## src/rtl/fop_alu_seq.sv

```systemverilog
// Sequential flag-producing ALU: single-cycle ops plus bit-serial shifts, one
// command in flight, valid/ready on both sides and a live flag register.
module fop_alu_seq #(
    parameter int unsigned WIDTH   = 64,
    parameter int unsigned SHAMT_W = 6
) (
    input  logic                    clk,
    input  logic                    rst,
    input  logic                    in_valid,
    output logic                    in_ready,
    input  logic [4:0]              cmd,
    input  logic [WIDTH-1:0]        a,
    input  logic [WIDTH-1:0]        b,
    output logic                    out_valid,
    input  logic                    out_ready,
    output logic signed [WIDTH-1:0] out,
    output logic [WIDTH-1:0]        flags
);

    localparam int unsigned MSB   = WIDTH - 1;
    localparam int unsigned F_C   = 8;
    localparam int unsigned F_N   = 9;
    localparam int unsigned F_V   = 10;
    localparam int unsigned F_Z   = 11;
    localparam int unsigned F_ULE = 16;
    localparam int unsigned F_SLT = 17;
    localparam int unsigned F_SLE = 18;

    localparam logic [4:0] OP_ZERO     = 5'b00000;
    localparam logic [4:0] OP_SIGN     = 5'b00001;
    localparam logic [4:0] OP_PASSFLAG = 5'b00010;
    localparam logic [4:0] OP_LOADFLAG = 5'b00011;
    localparam logic [4:0] OP_INV      = 5'b00100;
    localparam logic [4:0] OP_ADD      = 5'b00101;
    localparam logic [4:0] OP_SUB      = 5'b00110;
    localparam logic [4:0] OP_AND      = 5'b00111;
    localparam logic [4:0] OP_OR       = 5'b01000;
    localparam logic [4:0] OP_XOR      = 5'b01001;
    localparam logic [4:0] OP_SHL      = 5'b01010;
    localparam logic [4:0] OP_SHR      = 5'b01011;
    localparam logic [4:0] OP_SAR      = 5'b01100;

    typedef enum logic [1:0] {
        IDLE  = 2'd0,
        SHIFT = 2'd1,
        HOLD  = 2'd2
    } state_t;

    state_t             state_q, state_d;
    logic [WIDTH-1:0]   out_q, out_d;
    logic [WIDTH-1:0]   f_q, f_d;
    logic [WIDTH-1:0]   sh_q, sh_d;
    logic [SHAMT_W-1:0] cnt_q, cnt_d;
    logic [4:0]         op_q, op_d;

    logic [WIDTH:0]     sum_c;
    logic [WIDTH:0]     diff_c;
    logic [SHAMT_W-1:0] shamt_c;
    logic [WIDTH-1:0]   step_c;
    logic               bit_c;
    logic               upd_nz_c;
    logic               accept_c;

    assign in_ready  = (state_q == IDLE) && !rst;
    assign accept_c  = in_valid && in_ready;
    assign out_valid = (state_q == HOLD);
    assign out       = out_q;
    assign flags     = f_q;

    // One bit of the shift in flight and the bit it pushes out
    always_comb begin
        step_c = sh_q;
        bit_c  = 1'b0;
        case (op_q)
            OP_SHL: begin
                step_c = {sh_q[MSB-1:0], 1'b0};
                bit_c  = sh_q[MSB];
            end
            OP_SHR: begin
                step_c = {1'b0, sh_q[MSB:1]};
                bit_c  = sh_q[0];
            end
            OP_SAR: begin
                step_c = {sh_q[MSB], sh_q[MSB:1]};
                bit_c  = sh_q[0];
            end
            default: begin
                step_c = sh_q;
                bit_c  = 1'b0;
            end
        endcase
    end

    // Next-state, result and flag update
    always_comb begin
        state_d  = state_q;
        out_d    = out_q;
        f_d      = f_q;
        sh_d     = sh_q;
        cnt_d    = cnt_q;
        op_d     = op_q;
        upd_nz_c = 1'b0;
        sum_c    = {1'b0, a} + {1'b0, b};
        diff_c   = {1'b0, a} - {1'b0, b};
        shamt_c  = b[SHAMT_W-1:0];

        case (state_q)
            IDLE: begin
                if (accept_c) begin
                    state_d = HOLD;
                    case (cmd)
                        OP_ZERO: begin
                            out_d    = '0;
                            upd_nz_c = 1'b1;
                        end
                        OP_SIGN: begin
                            out_d    = {WIDTH{b[MSB]}};
                            upd_nz_c = 1'b1;
                        end
                        OP_PASSFLAG: out_d = f_q;
                        OP_LOADFLAG: begin
                            out_d = a;
                            f_d   = a;
                        end
                        OP_INV: begin
                            out_d    = ~a;
                            upd_nz_c = 1'b1;
                        end
                        OP_ADD: begin
                            out_d    = sum_c[MSB:0];
                            f_d[F_C] = sum_c[WIDTH];
                            f_d[F_V] = (a[MSB] == b[MSB]) && (sum_c[MSB] != a[MSB]);
                            upd_nz_c = 1'b1;
                        end
                        OP_SUB: begin
                            out_d      = diff_c[MSB:0];
                            f_d[F_C]   = !diff_c[WIDTH];
                            f_d[F_V]   = (a[MSB] != b[MSB]) && (diff_c[MSB] != a[MSB]);
                            f_d[F_ULE] = (a <= b);
                            f_d[F_SLT] = ($signed(a) < $signed(b));
                            f_d[F_SLE] = ($signed(a) <= $signed(b));
                            upd_nz_c   = 1'b1;
                        end
                        OP_AND: begin
                            out_d    = a & b;
                            upd_nz_c = 1'b1;
                        end
                        OP_OR: begin
                            out_d    = a | b;
                            upd_nz_c = 1'b1;
                        end
                        OP_XOR: begin
                            out_d    = a ^ b;
                            upd_nz_c = 1'b1;
                        end
                        OP_SHL, OP_SHR, OP_SAR: begin
                            // Zero-length shift completes like a single-cycle op
                            if (shamt_c == '0) begin
                                out_d = a;
                            end else begin
                                state_d = SHIFT;
                                sh_d    = a;
                                cnt_d   = shamt_c;
                                op_d    = cmd;
                            end
                        end
                        default: out_d = '0;
                    endcase
                end
            end
            SHIFT: begin
                sh_d  = step_c;
                cnt_d = cnt_q - SHAMT_W'(1);
                if (cnt_q == SHAMT_W'(1)) begin
                    state_d  = HOLD;
                    out_d    = step_c;
                    f_d[F_C] = bit_c;
                    upd_nz_c = 1'b1;
                end
            end
            HOLD: begin
                if (out_ready) begin
                    state_d = IDLE;
                end
            end
            default: state_d = IDLE;
        endcase

        if (upd_nz_c) begin
            f_d[F_N] = out_d[MSB];
            f_d[F_Z] = (out_d == '0);
        end
    end

    // State register
    always_ff @(posedge clk) begin
        if (rst) begin
            state_q <= IDLE;
        end else begin
            state_q <= state_d;
        end
    end

    // Datapath registers
    always_ff @(posedge clk) begin
        if (rst) begin
            out_q <= '0;
            f_q   <= '0;
            sh_q  <= '0;
            cnt_q <= '0;
            op_q  <= '0;
        end else begin
            out_q <= out_d;
            f_q   <= f_d;
            sh_q  <= sh_d;
            cnt_q <= cnt_d;
            op_q  <= op_d;
        end
    end

endmodule

```

## config.mk

```make
export PLATFORM = asap7
export DESIGN_NAME = fop_alu_seq
export DESIGN_NICKNAME = d
export VERILOG_FILES = /design/src/rtl/fop_alu_seq.sv
export SDC_FILE = /design/constraint.sdc
export NUM_CORES = 1
export LEC_CHECK = 0
export BUFFER_PORTS_ARGS = -buffer_cell BUFx3_ASAP7_75t_R
export CAP_MARGIN = 30
export CELL_PAD_IN_SITES_DETAIL_PLACEMENT = 1
export CELL_PAD_IN_SITES_GLOBAL_PLACEMENT = 1
export CORE_ASPECT_RATIO = 0.75
export CORE_UTILIZATION = 48
export CORNER = WC
export DETAILED_ROUTE_END_ITERATION = 7
export PLACE_DENSITY_LB_ADDON = 0.1
export SETUP_SLACK_MARGIN = 30.0
export SLEW_MARGIN = 20
export SYNTH_ARGS = -nofsm -noshare
export SYNTH_HDL_FRONTEND = slang
export SYNTH_SLANG_ARGS = --single-unit
```

## constraint.sdc

```tcl
# times in ps, capacitances in fF
create_clock -name clk -period 1202 [get_ports clk]
set_input_delay 180.3 -clock clk [delete_from_list [all_inputs] [get_ports clk]]
set_output_delay 180.3 -clock clk [all_outputs]
set_load 5 [all_outputs]
```

**Yosys cells after proc, flatten, opt, wreduce, memory -nomap -nowiden**

Index checks and enable logic that the tools add are counted.

- Register bits: 205
- Input port bits: 137
- Output and inout port bits: 130
- Word-level logic and storage cells: 113

- Add/subtract/negate cells: 3
- Order comparisons: 3
- Eq/ne operators: 28
- Mux-type cells: 37
- Bitwise logic cells: 5
- Reductions and logical operators: 27

Operators by type and width:

| kind | number |
|---|---|
| $pmux W64 S10 | 1 |
| $mux W64 | 6 |
| $pmux W64 S2 | 2 |
| $pmux W64 S3 | 1 |
| $le A64 B64 Y1 | 2 |
| $add A64 B64 Y65 | 1 |
| $sub A64 B64 Y65 | 1 |
| $and A64 B64 Y64 | 1 |
| $logic_not A64 Y1 | 1 |
| $lt A64 B64 Y1 | 1 |
| $not A64 Y64 | 1 |
| $or A64 B64 Y64 | 1 |
| $xor A64 B64 Y64 | 1 |
| $eq A5 B4 Y1 const B | 8 |
| $eq A5 B3 Y1 const B | 4 |
| $mux W6 | 3 |
| $reduce_and A3 Y1 | 5 |
| $mux W12 | 1 |
| $pmux W6 S2 | 1 |
| $reduce_and A4 Y1 | 3 |
| $eq A5 B2 Y1 const B | 2 |
| $mux W2 | 5 |
| $reduce_bool A2 Y1 | 5 |
| $mux W1 | 8 |
| other kinds (26) | 38 |

**Longest topological paths before layout**

Gate-level depths: netlist of the first run.

- Word-level depth: 7
- Gate-level depth with buffers: 19
- Mapped depth without buffers: 16

**Least setup slack after synthesis of the first run**

No wires, ideal clock.

- Path type: in2reg
- Start: input port a[0]
- End: register f_q[11] (netlist: flags[11])
- Library setup time: 27.3 ps
- Arrival time: 946.3 ps
- Data required time: 1174.7 ps
- Setup slack: 228.4 ps
- Cell stages on the path: 19
- Buffers on the path: 3
- Path through: BUFx3 > INVx1 > AND2x2 > FAx1 > MAJx2 > OA21x2 > AO22x1 > BUFx2 > OA211x2 > OR4x1 > OAI21x1 > OA211x2 > AND5x1 > AND4x1 > AND4x1 > AND5x1 > AND3x1 > AO32x1 > BUFx3

- Cells in the longest elaborated chain, start to end: 6
- Elaborated cells on any way between the ends: 12
- Those cells by class: 2 x add/sub; 5 x mux; 4 x bitwise; 1 x reduce/logical

Ends and longest elaborated chain:

| what | line | source |
|---|---|---|
| from (decl) | 12 | `input logic [WIDTH-1:0] a,` |
| $sub A64 B64 Y65 (tied with other cells) | 104 | `diff_c = {1'b0, a} - {1'b0, b};` |
| $pmux W64 S10 * | 111 | `case (cmd)` |
| $mux W64 * | 109 | `if (accept_c) begin` |
| $pmux W64 S2 * | 107 | `case (state_q)` |
| $logic_not A64 Y1 * | 191 | `f_d[F_Z] = (out_d == '0);` |
| $mux W1 * | 189 | `if (upd_nz_c) begin` |
| to (signal assigned) | 208 | `f_q <= '0;` |
| to (signal assigned) | 214 | `f_q <= f_d;` |
| to (decl) | 51 | `logic [WIDTH-1:0] f_q, f_d;` |

Every way passes the cells marked *; elsewhere a longest branch is shown, timed or not.
A chain may end at the register's enable or synchronous reset.

**Worst setup path after layout of the first run**

- Start: input port cmd[1]
- End: register f_q[11] (netlist: flags[11])

- Cells in the longest elaborated chain, start to end: 7
- Elaborated cells on any way between the ends: 27
- Those cells by class: 12 x eq/ne; 7 x mux; 8 x reduce/logical

Ends and longest elaborated chain:

| what | line | source |
|---|---|---|
| from (decl) | 11 | `input logic [4:0] cmd,` |
| $eq A5 B4 Y1 (tied with other cells) | 111 |  |
| $reduce_or A3 Y1 / $reduce_or A8 Y1 (equally long branches) | n/a |  |
| $pmux W64 S10 / $mux W1 (equally long branches) | 111 |  |
| $mux W64 / $mux W1 (equally long branches) | 109 |  |
| $pmux W64 S2 / $pmux W1 S2 (equally long branches) | 107 |  |
| $logic_not A64 Y1 / $reduce_bool A2 Y1 (equally long branches) | n/a |  |
| $mux W1 / $reduce_and A3 Y1 (equally long branches) | n/a |  |

Several ways; a longest one is shown, not always the timed one.

==> impl_metrics.ini, run 1 <==
[outcome]
status = finished, final reports clean

[global_routing]
grt_max_degree = 64
grt-ovfl-total = 0
grt_pass1_vias = 34700
grt_pass1_wl_um = 24600
grt.total_usage = 0.215

[clocking]
htreeDepth = 1
cts_root_buffer = BUFx8
cts_tree = done
clk_latency_ps = 129
clkTransAtPathRegs_ps = 24
postCtsSetupBuffers = 0
cts_made_buffers = 16
hold_buffers = 0
clk_path_buf_depth = 3
numClockSinks = 205
cts_resized = 0

[sta]
drv_slew = 0
rsz0062_at_grt = false
fin_crit_sh = 0.821
setup_viol = 0
fmax_mhz = 1010
skew_ps = 11.0
maxSlewHeadroom = 0.205
tns_ps = 0
hold_viol = 0
post-route-min-period_ps = 987
worst_pin_slew_ps = 254

[pwr]
clkPwrFrac = 0.247
power_uw = 597
p_comb_frac = 0.466
leakage_uw = 5.52
p_int_uw = 364
ir_worst_vdd_mv = 0.782
cellPowerDensity_mw_per_mm2 = 1400
p_sw_uw = 227
pwr-share-seq = 0.287
swShare = 0.380

[drt]
drcViolationCount = 0
route.vias.total = 41700
drtPass1Iterations = 6
drt_iter0_drc = 1524
viasPerCell = 10.7
routed_wl_um = 18300
wl_per_cell_um = 4.70
ant_nets = 0

[finish]
nets = 3785
syn_to_final_growth_pct = 4.15
drive_above_1_share = 0.442
n_fill_cell = 6027
antenna_cells = 0

[yosys]
synthCells = 3662
ys_types = 46
yosysSeqAreaShare = 0.146
ys_ff_latch = 205
synthSimpleGateAreaFrac = 0.235
synth_ff_type = DFFHQNx1
ys_warn_count = 1
synth_xor_area_frac = 0.0780
synth_compound_area_frac = 0.427
synthAdderAreaFrac = 0.0127
synth_fp_nets = 3800
yosysTopAreaCell = DFFHQNx1
syn_area_um2 = 409
synth_comb_area_leader = compound AO/OA/AOI/OAI gates
netlist_top_cells_area = DFFHQNx1 15%, OA211x2 7.9%, AO21x1 7.6%, BUFx2 6.3%, OA21x2 5.7%
synth_area_per_cell_um2 = 0.112
synth_top_area_frac = 0.146
synthArstFlopShare = 0

[die]
io_pins = 267
die_w_um = 35.7
coreArea_um2 = 846
start_util = 0.484
die_h_um = 27.3
row_count = 93
die-area_um2 = 975

[worst_setup_path]
worstSetupStartpointType = input port
endpoint_kind = flip-flop
worstPathArrival_ps = 1087
critPathRequiredTime_ps = 1303
cp_max_fo = 13
crit_type = input port to flip-flop

[placement]
place_congestion = 0.711
dp_hpwl_um = 14500
portBuffers = 266

[hold_path]
hp-class = flip-flop to flip-flop

[flow_run]
drv_cap = 0
==> power by group through the flow <==
stage	registers (µW)	clock network, µW	logic [µW]
after floorplan	174	0	214
after global placement	176	0	265
after detailed placement	176	0	267
after CTS	171	146	268
after global routing	171	152	281
final	171	147	278
==> cells in the mapped netlist, drive strengths merged (8+ instances only) <==
cell,n
AND2,263
AND3,135
AND4,90
AND5,20
AO21,355
AO22,40
AO221,108
AO31,10
AO32,57
AOI21,91
AOI211,13
AOI22,28
AOI221,18
BUF,371
DFFHQN,205
INV,321
MAJ,38
NAND2,175
NAND3,10
NOR2,134
OA21,230
OA211,279
OA22,80
OA222,61
OA31,8
OAI21,56
OAI22,23
OR2,60
OR3,114
OR4,32
OR5,15
XNOR2,135
XOR2,64
==> placed cells by master (no fill, tap or decap), types with 15 or more instances in the layout <==
cell type  instances
AND2x2           263
AND3x1           135
AND4x1            89
AND5x1            20
AO21x1           351
AO221x1          108
AO22x1            40
AO32x1            57
AOI21x1           91
AOI221x1          18
AOI22x1           28
BUFx16f           16
BUFx2             36
BUFx3            275
DFFHQNx1         205
INVx1            319
MAJx2             38
NAND2x1          175
NOR2x1           134
OA211x2          279
OA21x2           230
OA222x2           61
OA22x2            80
OAI21x1           56
OAI22x1           23
OR2x2             60
OR3x1            114
OR4x1             32
OR5x1             15
XNOR2x2          134
XOR2x2            64
==> worst max-delay path: stages <==
cell and delay (ps):
BUFx3 39, INVx1 49, OR3x1 44, OR3x1 101, NAND2x1 115, BUFx6f 73, OA21x2 42, OR4x1 59
OR4x1 61, AO21x1 38, OAI22x1 38, AND5x1 69, AND5x1 63, AND5x1 64, AO32x1 40
==> layout make-up <==
type | instances | area, µm² | share of cell area
Clock buffer | 23 | 5.76 | 0.0135
Clock inverter | 4 | 0.583 | 0.00137
Inverter | 321 | 14.1 | 0.0330
Multi-Input combinational cell | 2765 | 308 | 0.723
Sequential cell | 205 | 59.8 | 0.140
Tap cell | 233 | 6.79 | 0.0159
Timing Repair Buffer | 338 | 31.2 | 0.0731
==> routing by layer <==
layer / routed length, µm / vias up / global-route usage
M7: 3 / - / 0
M6: 119 / 2 / 0.00899
M5: 614 / 65 / 0.0408
M4: 4160 / 579 / 0.163
M3: 7400 / 5013 / 0.369
M2: 5990 / 22600 / 0.484
M1: - / 13500 / -
==> kinds of logic after synthesis <==
group | count (synthesis)
AND/OR/NAND/NOR | 1054
adder cells (fa/ha/maj) | 39
flip-flops | 205
buffers and inverters | 692
XOR/XNOR | 199
AO/OA/AOI/OAI | 1473
==> worst paths after layout <==
| check | slack [ps] | depth (start not counted) | startpoint | end |
|---|---|---|---|---|
| hold reg to reg | 88 | 1 | sh_q[40] | sh_q[40] |
| setup reg to reg | 248 | 13 | state_q[0] | flags[11] |
| hold / removal | 88 | 1 | sh_q[40] | sh_q[40] |
| setup / recovery | 215 | 15 | cmd[1] | flags[11] |
==> through the flow <==
| stage | cells | hold slack, ps | utilization | area, µm² | setup slack (ps) |
|---|---|---|---|---|---|
| floorplan | 3662 | 84.3 | - | 409 | 228 |
| global placement | 3850 | 87.0 | 0.494 | 418 | 112 |
| detailed placement | 3852 | 88.8 | 0.494 | 418 | 118 |
| CTS | 3879 | 88.3 | 0.502 | 424 | 253 |
| global route | 3889 | 93.1 | 0.504 | 426 | 216 |
| finish | 3889 | 88.5 | 0.504 | 426 | 215 |
==> flip-flops by register name, summed over array words and instances (netlist names) <==
name,count
cnt_q,6
flags,64
op_q,5
out,64
sh_q,64
state_q,2
No activity file was read; power rests on OpenSTA's default activity.
==> run 2, diff against run 1 <==
- ABC_AREA: unset -> 1
- CORE_UTILIZATION: 48 -> 43
- clock period: 1202 -> 835 ps (I/O delays scaled with it)
==> run 2 against run 1 <==
Global-route usage fell by 2.4 points; sequential power is 44% higher; clock-buffer cell count down 1.
==> impl_metrics.ini, run 2 <==
[outcome]
status = finished, final reports clean

[worst_setup_path]
r2r_cells = 17
path_depth = 17
critical_path_buf_inv_count = 2
endpoint_kind = flip-flop
worstPathArrival_ps = 883
path_cells = AND2x2, NAND3x2, INVx4, AOI21x1, BUFx3, AND2x2, AOI21x1, OAI21x1, NOR2x1, NAND2x1, NOR2x1, NAND3x1, NOR3x1, NAND3x1, NOR3x1, NAND3x1, AOI21x1
critPathRequiredTime_ps = 942
max_stage_delay_ps = 117
crit_slowest_cell = DFFHQNx1
crit_type = flip-flop to flip-flop
cp_max_fo = 25
critPathTopFamily = simple AND/OR/NAND/NOR gates
worstSetupStartpointType = flip-flop

[global_routing]
grt_max_degree = 83
m3_usage = 0.412
grt_pass1_vias = 34900
grtUsagem2 = 0.415
use_m4 = 0.0592
grt_pass1_wl_um = 25400
grt.total_usage = 0.191
grt-ovfl-total = 0
gr-max-usage-layer = M2

[drt]
viasPerCell = 8.86
drt_iter0_drc = 704
routed_wl_um = 19000
drtPass1Iterations = 6
ant_nets = 0
wl_per_cell_um = 4.03
route.vias.total = 41800
drcViolationCount = 0

[clocking]
cts_root_buffer = BUFx8
clk_latency_ps = 128
clkTransAtPathRegs_ps = 29
cts_made_buffers = 15
cts_tree = done
numClockSinks = 205
clk_path_buf_depth = 3
htreeDepth = 1
hold_buffers = 0
postCtsSetupBuffers = 0

[placement]
dp_hpwl_um = 16000
placed_cells = 4688
place_congestion = 0.676
portBuffers = 266

[sta]
skew_ps = 14.6
worst_pin_slew_ps = 246
hold_viol = 0
rsz0062_at_grt = false
fmax_mhz = 1290
drv_slew = 0
post-route-min-period_ps = 776
whs_ps = 39.7
maxSlewHeadroom = 0.232
fin_crit_sh = 0.929
tns_ps = 0
setup_viol = 0

[die]
row_count = 102
io_pins = 267
die_h_um = 29.6
die-area_mm2 = 0.00115
coreArea_mm2 = 0.00101
start_util = 0.432
die_w_um = 38.8

[finish]
antenna_cells = 0
syn_to_final_growth_pct = 8.07
mostFrequentLayoutCells = 647 x INVx1, 493 x NAND2x1, 389 x NOR2x1, 362 x OAI21x1, 361 x AOI21x1
nets = 4591
final_common_cell = INVx1
final_cells = 4717
drive_above_1_share = 0.310

[yosys]
synthTopCellsByCount = 654 x INVx1, 493 x NAND2x1, 389 x NOR2x1
yosysSeqAreaShare = 0.137
yosysTopAreaCell = DFFHQNx1
syn_area_um2 = 438
synth_fp_nets = 4342
ys_ff_latch = 205
synthArstFlopShare = 0
netlist_top_cells_area = DFFHQNx1 14%, NAND2x1 9.9%, OAI21x1 9.6%, AOI21x1 9.6%, NOR2x1 7.8%
ys_types = 46
synth_top_area_frac = 0.137
synth_area_per_cell_um2 = 0.104
post-synth-top-count-cell = INVx1
ys_warn_count = 1
synthCells = 4204
synth_ff_type = DFFHQNx1

[hold_path]
hp-class = input port to flip-flop
hold_depth = 2

[flow_run]
drv_cap = 0

[pwr]
cellPowerDensity_mw_per_mm2 = 1890
ir_worst_vdd_mv = 1.39
leakage_uw = 6.09
[run 2: worst paths after layout]
| kind | to | slack (ps) | start |
|---|---|---|---|
| max | flags[11] | 59 | state_q[1] |
| min | flags[25] | 40 | a[25] |
| max reg2reg | flags[11] | 59 | state_q[1] |
| min reg2reg | op_q[1] | 86 | op_q[1] |
[run 2: kinds of logic (layout without fill, tap and decap cells)]
kind of cell,count (synthesis),after routing,synth area share
xor gates and xnor gates,111,111,0.0408
DFF,205,205,0.137
buffers and inverters,938,1195,0.117
AOI/OAI and AO/OA,1518,1518,0.395
adders and majority gates,62,62,0.0188
and+or+nand+nor,1370,1370,0.292
[run 2: where the power goes]
group / switching, µW / leakage (µW) / internal (µW) / total [µW]
Combinational: 285 / 5.44 / 152 / 442
Clock: 98.2 / 0.124 / 109 / 208
Sequential: 4.44 / 0.524 / 241 / 246
Total: 388 / 6.09 / 501 / 895
[run 2: area by class of cell]
class                   instances  area [µm²]
repair buffers                487        42.5
flip-flops and latches        205        59.8
inverters                     683        30.6
multi-input cells            3061         326
clock inverters                 3       0.554
fillers                      7636         540
well taps                     256        7.46
clock buffers                  22        5.51
[run 2: worst reg2reg max path, stage by stage, from the launching register on]
cell and delay, ps:
DFFHQNx1 117, AND2x2 64, NAND3x2 36, INVx4 53
AOI21x1 79, BUFx3 68, AND2x2 45, AOI21x1 16
OAI21x1 22, NOR2x1 32, NAND2x1 24, NOR2x1 23
NAND3x1 28, NOR3x1 35, NAND3x1 37, NOR3x1 35
NAND3x1 28, AOI21x1 17
[run 2: through the flow]
step                      power [µW]   util  setup WS (ps)  area [µm²]
after floorplan                  583      -            112         438
after detailed placement         686  0.460          -3.65         466
after global placement           684  0.460          0.207         466
after global routing             913  0.467           41.2         473
after CTS                        887  0.466           61.2         472
final                            895  0.467           59.1         473
[run 2: timing repair]
action                                  CTS  global route
hold endpoints to repair                  0             0
gates resized for setup                   0             1
endpoints found under the setup margin    0             1
[run 2: metal layers]
layer / routed length [µm] / up-vias
M7: 0 / -
M6: 0 / 0
M5: 591 / 2
M4: 2370 / 360
M3: 9430 / 3240
M2: 6610 / 23800
M1: - / 14400
==> run 3, diff against run 2 <==
- GPL_TIMING_DRIVEN: unset -> 0
==> run 3 against run 2 <==
First-iteration DRC count is 24% higher; core utilization is 0.13 points lower; sequential power hardly changed; non-clock buffer count is 13 lower; clock power hardly changed; power is 0.24% lower; global-route usage is 1.6 points higher; fmax is 3.8% lower; clock-buffer cell count is 1 lower; setup slack worse by 31 ps.
==> impl_metrics.ini, run 3 (synthesis results as in run 2) <==
[global_routing]
grt_pass1_wl_um = 26900
grt_max_degree = 23
grtUsagem2 = 0.474
grt_pass1_vias = 35100
gr-max-usage-layer = M2
m3_usage = 0.398
use_m4 = 0.101
grt-ovfl-total = 0
grt.total_usage = 0.207

[sta]
setup_viol = 0
whs_ps = 42.6
maxSlewHeadroom = 0.380
fmax_mhz = 1240
fin_crit_sh = 0.966
post-route-min-period_ps = 807
tns_ps = 0
worst_pin_slew_ps = 198
drv_slew = 0
rsz0062_at_grt = false
hold_viol = 0
skew_ps = 14.0

[finish]
nets = 4578
syn_to_final_growth_pct = 7.76
multi_input_area_um2 = 327
final_common_cell = INVx1
n_fill_cell = 7639
antenna_cells = 0
final_cells = 4703
final_util = 0.466
regArea_um2 = 59.8
drive_above_1_share = 0.309
mostFrequentLayoutCells = 652 x INVx1, 488 x NAND2x1, 386 x NOR2x1, 362 x OAI21x1, 361 x AOI21x1

[worst_setup_path]
endpoint_kind = flip-flop
r2r_cells = 14
cp_max_fo = 10
crit_type = input port to flip-flop
worstPathArrival_ps = 916
critPathRequiredTime_ps = 945
worstSetupStartpointType = input port

[die]
start_util = 0.432
die_w_um = 38.8
coreArea_mm2 = 0.00101
die_h_um = 29.6
die-area_mm2 = 0.00115
io_pins = 267
row_count = 102

[drt]
ant_nets = 0
drt_iter0_drc = 872
route.layer.m2.wl_um = 7420
route.vias.total = 43500
viasPerCell = 9.26
wl_m3_um = 9220
routed_wl_um = 20700
dr_wl_m4_um = 3420
drtPass1Iterations = 4
wl_per_cell_um = 4.41
drcViolationCount = 0

[hold_path]
hp-class = input port to flip-flop
hold_depth = 2

[pwr]
leakage_uw = 6.09
clkPwrFrac = 0.232
p_int_uw = 496
cellPowerDensity_mw_per_mm2 = 1890
pwr-share-seq = 0.275
power_uw = 893
p_comb_frac = 0.494
p_sw_uw = 391
swShare = 0.438
ir_worst_vdd_mv = 1.37

[outcome]
status = finished, final reports clean

[clocking]
hold_buffers = 0
clk_latency_ps = 125
numClockSinks = 205
cts_tree = done
cts_made_buffers = 15
htreeDepth = 1
clkTransAtPathRegs_ps = 24
clk_path_buf_depth = 3
cts_root_buffer = BUFx8

[placement]
portBuffers = 213
place_congestion = 0.709
dp_hpwl_um = 17700
placed_cells = 4673

[flow_run]
drv_cap = 0
[run 3: path summary, 6_finish.rpt]
path / from / to / slack, ps
worst max-delay path: b[1] / flags[11] / 28
worst min-delay path: a[5] / flags[5] / 43
worst max register to register: cnt_q[2] / flags[11] / 35
worst min register to register: op_q[1] / op_q[1] / 87
[run 3: layout make-up]
| class | count | share of cell area |
|---|---|---|
| plain buffers | 255 | 0.0447 |
| clock buffers | 21 | 0.0115 |
| clock inverters | 3 | 0.00223 |
| inverters | 683 | 0.0646 |
| multi-input cells | 3061 | 0.694 |
| flip-flops and latches | 205 | 0.127 |
| well taps | 256 | 0.0158 |
| repair buffers | 219 | 0.0406 |
[run 3: repair_timing]
action                     4_1_cts  5_1_grt
gates resized for setup         10        9
pin swaps                        0        5
setup endpoints to repair        1        1
setup buffers                    0        6
[run 3: power by group through the flow]
stage	clock network (µW)	logic, µW	registers [µW]
finish	207	441	245
detailed placement	0	429	253
global placement	0	426	253
CTS	205	430	246
floorplan	0	331	252
global route	213	449	246
[run 3: per-stage QoR]
step | setup WS [ps] | area (µm²)
floorplan | 112 | 438
global placement | -120 | 464
detailed placement | -116 | 464
CTS | 35.3 | 471
global route | 26.4 | 472
finish | 28.4 | 472
[run 3: layer usage]
metal / share of wire / vias to the layer above
M1: - / 14400
M2: 0.36 / 24600
M3: 0.45 / 4037
M4: 0.17 / 465
M5: 0.029 / 30
M6: 0.0014 / 6
M7: 0.00097 / -
[run 3: worst max-delay path, stage by stage]
cell and delay [ps]:
BUFx3 28, BUFx3 43, NOR2x1 35, NAND3x2 38, OAI21x1 90, BUFx3 87, BUFx2 89, AOI211x1 65
OAI21x1 24, OAI21x1 28, AOI21x1 38, NOR3x1 44, NAND2x1 30, NOR2x1 23, NAND2x1 20, NOR2x1 27
NAND3x1 48, AOI21x1 21
